File: src/rtl/aes_rev_key_sched_if.sv
// Handshake bundle between key storage, the reverse key scheduler and the inverse-cipher round engine.
interface aes_rev_key_sched_if;
    logic         load_valid;
    logic         load_ready;
    logic [127:0] key_in;
    logic         abort;
    logic         rk_valid;
    logic         rk_ready;
    logic [127:0] rk_out;
    logic [3:0]   rk_round;
    logic         rk_last;

    modport master (
        output load_valid, key_in, abort, rk_ready,
        input  load_ready, rk_valid, rk_out, rk_round, rk_last
    );

    modport slave (
        input  load_valid, key_in, abort, rk_ready,
        output load_ready, rk_valid, rk_out, rk_round, rk_last
    );
endinterface

File: src/rtl/aes_rev_key_sched.sv
// AES-128 on-the-fly reverse key schedule: takes the round-10 key and walks back to round 0,
// one key per handshake, optionally presenting rounds 9..1 through InvMixColumns.
module aes_rev_key_sched #(
    parameter bit         EQ_INV    = 1'b1,
    parameter logic [7:0] RCON_LAST = 8'h36
) (
    input logic                clk,
    input logic                rst_n,
    aes_rev_key_sched_if.slave bus
);

    typedef enum logic {IDLE = 1'b0, RUN = 1'b1} state_e;

    state_e       state_q, state_d;
    logic [127:0] key_q, key_d;
    logic [7:0]   rcon_q, rcon_d;
    logic [3:0]   round_q, round_d;

    logic [31:0]  w0, w1, w2, w3;
    logic [31:0]  p0, p1, p2, p3;
    logic [127:0] prev_key;
    logic [7:0]   rcon_div;
    logic         mix_en;

    function automatic logic [7:0] xtime(input logic [7:0] a);
        return {a[6:0], 1'b0} ^ (a[7] ? 8'h1b : 8'h00);
    endfunction

    function automatic logic [7:0] gf_mul(input logic [7:0] a, input logic [7:0] b);
        logic [7:0] acc;
        logic [7:0] x;
        acc = 8'h00;
        x   = a;
        for (int i = 0; i < 8; i++) begin
            if (b[i]) acc = acc ^ x;
            x = xtime(x);
        end
        return acc;
    endfunction

    // Forward sbox as GF(2^8) inverse (a^254) followed by the affine map, no lookup table.
    function automatic logic [7:0] sbox(input logic [7:0] a);
        logic [7:0] sq;
        logic [7:0] inv;
        sq  = a;
        inv = 8'h01;
        for (int i = 1; i < 8; i++) begin
            sq  = gf_mul(sq, sq);
            inv = gf_mul(inv, sq);
        end
        return inv ^ {inv[6:0], inv[7]} ^ {inv[5:0], inv[7:6]} ^
               {inv[4:0], inv[7:5]} ^ {inv[3:0], inv[7:4]} ^ 8'h63;
    endfunction

    function automatic logic [31:0] sub_word(input logic [31:0] w);
        return {sbox(w[31:24]), sbox(w[23:16]), sbox(w[15:8]), sbox(w[7:0])};
    endfunction

    function automatic logic [31:0] inv_mix_word(input logic [31:0] w);
        logic [7:0] a0, a1, a2, a3;
        {a0, a1, a2, a3} = w;
        return {gf_mul(a0, 8'h0e) ^ gf_mul(a1, 8'h0b) ^ gf_mul(a2, 8'h0d) ^ gf_mul(a3, 8'h09),
                gf_mul(a0, 8'h09) ^ gf_mul(a1, 8'h0e) ^ gf_mul(a2, 8'h0b) ^ gf_mul(a3, 8'h0d),
                gf_mul(a0, 8'h0d) ^ gf_mul(a1, 8'h09) ^ gf_mul(a2, 8'h0e) ^ gf_mul(a3, 8'h0b),
                gf_mul(a0, 8'h0b) ^ gf_mul(a1, 8'h0d) ^ gf_mul(a2, 8'h09) ^ gf_mul(a3, 8'h0e)};
    endfunction

    // Undo one forward expansion step; the current round's rcon is the one that built this key.
    always_comb begin
        {w0, w1, w2, w3} = key_q;
        p3       = w3 ^ w2;
        p2       = w2 ^ w1;
        p1       = w1 ^ w0;
        p0       = w0 ^ sub_word({p3[23:0], p3[31:24]}) ^ {rcon_q, 24'h0};
        prev_key = {p0, p1, p2, p3};
        rcon_div = {1'b0, rcon_q[7:1]} ^ (rcon_q[0] ? 8'h8d : 8'h00);
    end

    always_comb begin
        state_d = state_q;
        key_d   = key_q;
        rcon_d  = rcon_q;
        round_d = round_q;
        if (state_q == IDLE) begin
            if (bus.load_valid) begin
                state_d = RUN;
                key_d   = bus.key_in;
                rcon_d  = RCON_LAST;
                round_d = 4'd10;
            end
        end else if (bus.abort) begin
            state_d = IDLE;
        end else if (bus.rk_ready) begin
            if (round_q == 4'd0) begin
                state_d = IDLE;
            end else begin
                key_d   = prev_key;
                rcon_d  = rcon_div;
                round_d = round_q - 4'd1;
            end
        end
    end

    always_ff @(posedge clk or negedge rst_n) begin
        if (!rst_n) begin
            state_q <= IDLE;
            key_q   <= '0;
            rcon_q  <= '0;
            round_q <= '0;
        end else begin
            state_q <= state_d;
            key_q   <= key_d;
            rcon_q  <= rcon_d;
            round_q <= round_d;
        end
    end

    assign mix_en = EQ_INV && (round_q != 4'd0) && (round_q <= 4'd9);

    assign bus.load_ready = (state_q == IDLE);
    assign bus.rk_valid   = (state_q == RUN);
    assign bus.rk_round   = round_q;
    assign bus.rk_last    = (state_q == RUN) && (round_q == 4'd0);
    assign bus.rk_out     = mix_en ? {inv_mix_word(key_q[127:96]), inv_mix_word(key_q[95:64]),
                                      inv_mix_word(key_q[63:32]),  inv_mix_word(key_q[31:0])}
                                   : key_q;

endmodule

File: src/flat_wrapper.sv
// flat-port wrapper written by rule: the top's interface ports become plain ports
module aes_rev_key_sched_flat 
#(
    parameter bit         EQ_INV    = 1'b1,
    parameter logic [7:0] RCON_LAST = 8'h36
)
  (clk, rst_n, bus_load_valid, bus_key_in, bus_abort, bus_rk_ready, bus_load_ready, bus_rk_valid, bus_rk_out, bus_rk_round, bus_rk_last);
  aes_rev_key_sched_if bus_i ();
  input logic clk;
  input logic rst_n;
  input wire logic [$bits(bus_i.load_valid)-1:0] bus_load_valid;
  input wire logic [$bits(bus_i.key_in)-1:0] bus_key_in;
  input wire logic [$bits(bus_i.abort)-1:0] bus_abort;
  input wire logic [$bits(bus_i.rk_ready)-1:0] bus_rk_ready;
  output wire logic [$bits(bus_i.load_ready)-1:0] bus_load_ready;
  output wire logic [$bits(bus_i.rk_valid)-1:0] bus_rk_valid;
  output wire logic [$bits(bus_i.rk_out)-1:0] bus_rk_out;
  output wire logic [$bits(bus_i.rk_round)-1:0] bus_rk_round;
  output wire logic [$bits(bus_i.rk_last)-1:0] bus_rk_last;
  assign bus_i.load_valid = bus_load_valid;
  assign bus_i.key_in = bus_key_in;
  assign bus_i.abort = bus_abort;
  assign bus_i.rk_ready = bus_rk_ready;
  assign bus_load_ready = bus_i.load_ready;
  assign bus_rk_valid = bus_i.rk_valid;
  assign bus_rk_out = bus_i.rk_out;
  assign bus_rk_round = bus_i.rk_round;
  assign bus_rk_last = bus_i.rk_last;
  aes_rev_key_sched #(.EQ_INV(EQ_INV), .RCON_LAST(RCON_LAST)) u_core (.clk(clk), .rst_n(rst_n), .bus(bus_i));
endmodule
File: config.mk
export PLATFORM = asap7
export DESIGN_NAME = aes_rev_key_sched_flat
export DESIGN_NICKNAME = d
export VERILOG_FILES = /design/src/rtl/aes_rev_key_sched_if.sv /design/src/rtl/aes_rev_key_sched.sv /design/src/flat_wrapper.sv
export SDC_FILE = /design/constraint.sdc
export NUM_CORES = 2
export LEC_CHECK = 0
export ABC_AREA = 1
export BUFFER_PORTS_ARGS = -buffer_cell BUFx2_ASAP7_75t_R
export CAP_MARGIN = 20
export CORE_MARGIN = 2.5
export CORE_UTILIZATION = 60
export CORNER = BC
export DETAILED_ROUTE_END_ITERATION = 12
export PLACE_DENSITY = 0.79
export RECOVER_POWER = 100
export SLEW_MARGIN = 15
export SYNTH_ARGS = -nofsm -noshare
export SYNTH_HDL_FRONTEND = slang
export SYNTH_SLANG_ARGS = --single-unit
File: constraint.sdc
# times in ps, capacitances in fF
create_clock -name clk -period 2160 [get_ports clk]
set_input_delay 432 -clock clk [delete_from_list [all_inputs] [get_ports clk]]
set_output_delay 432 -clock clk [all_outputs]
set_load 5 [all_outputs]
======== Yosys cells after proc, flatten, opt, wreduce, memory -nomap -nowiden ========
Index checks and enable logic that the tools add are counted.
cells by class
  bitwise logic cells ..................... 991
  order comparisons ....................... 1
  reduce and logical (&&, ||, !) cells .... 6
  equal/unequal tests ..................... 3
  mux-type cells .......................... 882
  add/subtract/negate cells ............... 1
operators with widths
  cell                                                   number
  XOR 8 bit                                              952
  two-way mux 8 bit                                      426
  two-way mux 5 bit                                      416
  two-way mux 128 bit                                    6
  XOR 32 bit                                             5
  two-way mux 4 bit                                      9
  two-way mux 7 bit                                      4
  NOT 1 bit, first input constant                        28
  two-way mux 6 bit                                      4
  NOT 4 bit                                              4
  two-way mux 3 bit                                      4
  two-way mux 1 bit                                      9
  two-way mux 2 bit                                      4
  XOR 7 x 8 -> 8 bit                                     1
  != test 2 bit, second input constant                   3
  less-or-equal comparator 4 bit, second input constant  1
  logical NOT 4 bit                                      1
  AND reduction 4 bit                                    1
  nonzero test 4 bit                                     1
  subtractor 4 x 1 -> 4 bit, second input constant       1
  logical AND 1 bit                                      2
  nonzero test 2 bit                                     1
  NOT 1 bit                                              1
word-level totals
  register bits after elaboration ......... 141
  output and inout bits ................... 135
  logic and storage cells ................. 1,888
  bits of input ports ..................... 133

======== Depth between registers and ports, before layout ========
  depth in word-level cells ............... 139
  mapped depth ............................ 79
  depth with buffers taken out ............ 76

======== Worst setup path before layout ========
Ideal clock, no wire load.
  path type ............................... flip-flop to flip-flop
  start ................................... reg u_core.key_q[30]
  end ..................................... reg u_core.key_q[96]
  data arrival time ....................... 1,425.9 ps
  required time ........................... 2,145.0 ps
  period minus slack after synthesis ...... 1,440.9 ps
  path slack .............................. 719.1 ps
  buffers on the path ..................... 4
  cell stages (with the launch flop) ...... 65
  setup time .............................. 15.0 ps
  cells stage by stage .................... DFFASRHQNx1 BUFx6f XOR2x2 BUFx3 XOR2x2 XOR2x2 BUFx4f NAND2x1 XOR2x2 XOR2x2 XOR2x2 XOR2x2 INVx1 NAND2x1 XNOR2x2 XOR2x2 XOR2x2 NOR2x1 [... 29 more ...] NAND2x1 AOI21x1 OAI21x1 XOR2x2 XOR2x2 XNOR2x2 NAND2x1 AOI21x1 NOR2x1 NAND2x1 XOR2x2 XOR2x2 XOR2x1 XOR2x2 XOR2x2 AND2x2 OAI21x1 NAND2x1
between the ends
  cells in the longest elaborated chain, start to end .. 136
  elaborated cells on any way between the ends .. 393
  those cells by class .................... mux (203); bitwise (190)
ends and longest elaborated chain
  item                            RTL line                  RTL
  start, declared                 aes_rev_key_sched.sv:15   logic [127:0] key_q, key_d;
  start signal, assigned          aes_rev_key_sched.sv:112  key_q <= key_d;
  XOR 32 bit (*)                  aes_rev_key_sched.sv:71   p3 = w3 ^ w2;
  XOR 8 bit                       aes_rev_key_sched.sv:26   return {a[6:0], 1'b0} ^ (a[7] ? 8'h1b : 8'h00);
  XOR 8 bit                       aes_rev_key_sched.sv:35   if (b[i]) acc = acc ^ x;
  two-way mux 8 bit               aes_rev_key_sched.sv:35
  XOR 8 bit                       aes_rev_key_sched.sv:35
  two-way mux 8 bit               aes_rev_key_sched.sv:35
  XOR 8 bit                       aes_rev_key_sched.sv:35
  two-way mux 8 bit               aes_rev_key_sched.sv:35
  [... 117 more ...]              -
  XOR 8 bit (3 in series)         aes_rev_key_sched.sv:51   return inv ^ {inv[6:0], inv[7]} ^ {inv[5:0], inv[7:6]} ^
  XOR 8 bit (*)                   aes_rev_key_sched.sv:52   {inv[4:0], inv[7:5]} ^ {inv[3:0], inv[7:4]} ^ 8'h63;
  NOT 4 bit (no source line) (*)  -
  XOR 32 bit (*) (2 in series)    aes_rev_key_sched.sv:74   p0 = w0 ^ sub_word({p3[23:0], p3[31:24]}) ^ {rcon_q, 24'h0};
  two-way mux 128 bit (*)         aes_rev_key_sched.sv:94   if (round_q == 4'd0) begin
  two-way mux 128 bit (*)         aes_rev_key_sched.sv:93   end else if (bus.rk_ready) begin
  two-way mux 128 bit (*)         aes_rev_key_sched.sv:91   end else if (bus.abort) begin
  two-way mux 128 bit (*)         aes_rev_key_sched.sv:84   if (state_q == IDLE) begin
Every way passes the cells marked *; elsewhere a longest branch is shown, timed or not. The select of a mux whose other input is x is not followed.
A chain may end at the register's enable or synchronous reset.

======== Worst setup path in the final report ========
  start ................................... reg u_core.key_q[44]
  end ..................................... reg u_core.key_q[118]
between the ends
  cells in the longest elaborated chain, start to end .. 134
  elaborated cells on any way between the ends .. 391
  those cells by class .................... mux (201); bitwise (190)
ends and longest elaborated chain
  item                                            RTL line
  XOR 32 bit (*)                                  aes_rev_key_sched.sv:71
  XOR 8 bit or two-way mux 8 bit (tied branches)  aes_rev_key_sched.sv:26, aes_rev_key_sched.sv:35
  XOR 8 bit (on tied branches)                    aes_rev_key_sched.sv:35, aes_rev_key_sched.sv:26
  two-way mux 8 bit or XOR 8 bit (tied branches)  aes_rev_key_sched.sv:35
  XOR 8 bit or two-way mux 8 bit (tied branches)  aes_rev_key_sched.sv:35
  two-way mux 8 bit or XOR 8 bit (tied branches)  aes_rev_key_sched.sv:35
  XOR 8 bit or two-way mux 8 bit (tied branches)  aes_rev_key_sched.sv:35
  two-way mux 8 bit or XOR 8 bit (tied branches)  aes_rev_key_sched.sv:35
  [... 116 more ...]                              -
  XOR 8 bit (2 in series)                         aes_rev_key_sched.sv:51
  XOR 8 bit (*)                                   aes_rev_key_sched.sv:52
  NOT 4 bit (no source line) (*)                  -
  XOR 32 bit (*) (2 in series)                    aes_rev_key_sched.sv:74
  two-way mux 128 bit (*)                         aes_rev_key_sched.sv:94
  two-way mux 128 bit (*)                         aes_rev_key_sched.sv:93
  two-way mux 128 bit (*)                         aes_rev_key_sched.sv:91
  two-way mux 128 bit (*)                         aes_rev_key_sched.sv:84
Marks and branches as above.

==> flow_summary.ini <==
[place]
gp_congestion = 0.629
dp_hpwl_mm = 31.5
port_buffers = 267

[hold_path]
worstHoldStart = u_core.rcon_q[5]
hp-class = register to register
min_to = u_core.rcon_q[5]
hold_depth = 1

[sta]
finalSetupTns_ps = 0
worst_pin_slew_ps = 342
max_freq_ghz = 0.512
hold_violations = 0
slew_viol_final = 26
setup-violations-final = 0
finalClockSkew_ps = 16.4
rsz0062_at_grt = false
period_needed_ps = 1952
fin_crit_sh_pct = 90.4
slew_headroom_pct = -6.75

[yosys]
synth_cells = 13500
ys_warn_count = 1
yosysUniqueCellTypes = 40
synthFlopType = DFFASRHQNx1
post-synth-top-area-fraction_pct = 27.2
synth_area_leaders = XOR2x2, NAND2x1, OAI21x1, NOR2x1, AOI21x1
synth_seq_cells = 141
avgSynthCellArea_sq_um = 0.115
synth_largest_area_cell = XOR2x2
synth_area_sq_um = 1560
ys_seq_area_share_pct = 3.43
async_flop_share_pct = 100

[clock_network]
cts_resized = 0
clock_sinks = 141
cts_root_buf = BUFx16f
clockBufferDepth = 2
clk_pin_slew_worst_paths_ps = 12
ctsHoldBuffers = 0
cts_tree = done
cts_htree_levels = 4
postCtsSetupBuffers = 0
clock_latency_ps = 68
cts_buffers = 17

[setup_path]
critical_path_required_ps = 2208
critPathKind = register to register
cpMaxStageDelayCell = INVx1
r2r_cells = 61
r2r-start = u_core.key_q[44]
critPathMaxStageDelay_ps = 86
reg2reg_to = u_core.key_q[118]
endpoint_kind = register
start_kind = register
crit_arrival_ps = 2000
critPathBufInv = 5
reg2reg_slack_ps = 208
cpMostUsedCell = NAND2x1
critPathMaxFanout = 17
crit_family = simple AND/OR/NAND/NOR gates

[final_layout]
diodes = 0
multi_input_area_sq_um = 1430
areaGrowthSynthToFinish_pct = 1.28
mostFrequentLayoutCell = XOR2x2
final_nets = 13700
layout-drive-gt1-share_pct = 31.5
nFillCells = 14500
regArea_sq_um = 53.5
final_cell_mix = XOR2x2, NAND2x1, NOR2x1

[detailed_routing]
drt_first_pass_iters = 4
wl_per_cell_um = 2.67
drtIter0Drc = 1566
vias = 113000
antenna_left = 0
routed_wl_mm = 37.6
drcViolationCount = 0
vias_per_cell = 8.04

[global_routing]
grt_remaining_overflow = 0
grt_max_degree = 129
track_usage_pct = 13.9
grt_first_pass_wirelength_mm = 56.2
grt_pass1_vias = 99200

[flow_run]
max-cap-violations = 0

[floorplanning]
die_h_um = 55.9
die_area_sq_um = 3130
coreArea_sq_um = 2570
fp-row-count = 187
pin_count = 268
die_w_um = 55.9
start_util_pct = 60.6

[run_status]
failed_checks = slew limit
status = finished with violations
## layer usage
metal | track usage [%] | up-vias | wire length, um
M1 | - | 43200 | -
M2 | 32.6 | 63300 | 13700
M6 | 0 | 0 | 0
M4 | 3.29 | 363 | 4450
M3 | 29.4 | 6418 | 18900
M7 | 0 | - | 0
M5 | 1.53 | 0 | 624
## metrics by stage
stage	util, %	cells	setup WS [ps]	hold WS, ps	area, sq um
6_report	61.4	14100	208	44.4	1580
5_1_grt	61.4	14100	145	46.3	1580
4_1_cts	61.4	14100	342	44.7	1580
3_5_place_dp	61.0	14100	351	44.3	1570
3_3_place_gp	61.0	14100	353	44.0	1570
2_1_floorplan	-	13600	719	41.8	1560
## sequential cells by signal (all words and copies together), names as in the netlist
name and flops:
u_core.key_q 128, u_core.bus.rk_valid 1, u_core.bus.rk_round 4, u_core.rcon_q 8
## logic make-up after synthesis
family | share of synthesized area (%)
simple gates | 30.9
compound gates | 25.9
xor+xnor | 34.9
buf+inv | 4.88
flops | 3.43
other cells | 0.00281
## Yosys cell counts, types with 26 or more instances
library cell  number
AND2x2           234
AND3x1            64
AO21x1           471
AOI21x1         1440
BUFx2            301
BUFx3             50
BUFx4f            26
DFFASRHQNx1      141
INVx1            918
INVx2             44
NAND2x1         2154
NAND2x2           92
NAND3x1          353
NOR2x1          1923
NOR2x2            42
NOR3x1           113
OA21x2           106
OAI21x1         1487
XNOR2x2          748
XOR2x2          2638
## how the worst max path moves through the flow
stage	from	cells past startpoint	endpoint	slack, ps
after floorplan	u_core.key_q[30]	64	u_core.key_q[96]	719
after global placement	u_core.key_q[44]	61	u_core.key_q[117]	353
after detailed placement	u_core.key_q[44]	61	u_core.key_q[117]	351
after CTS	u_core.key_q[44]	61	u_core.key_q[117]	342
after global routing	u_core.key_q[44]	62	u_core.key_q[113]	145
final	u_core.key_q[44]	61	u_core.key_q[118]	208
## final cells by class
cell class / instances / area share, %
multi-input cells: 12000 / 90.5
inverters: 971 / 2.75
tie cells: 141 / 0.391
repair buffers: 287 / 1.35
well taps: 563 / 1.04
clock inverters: 14 / 0.108
flip-flops and latches: 141 / 3.39
clock buffers: 18 / 0.479
Power is not shown: default switching activity piles up to over one toggle a cycle in this logic, so the estimate is an artifact.
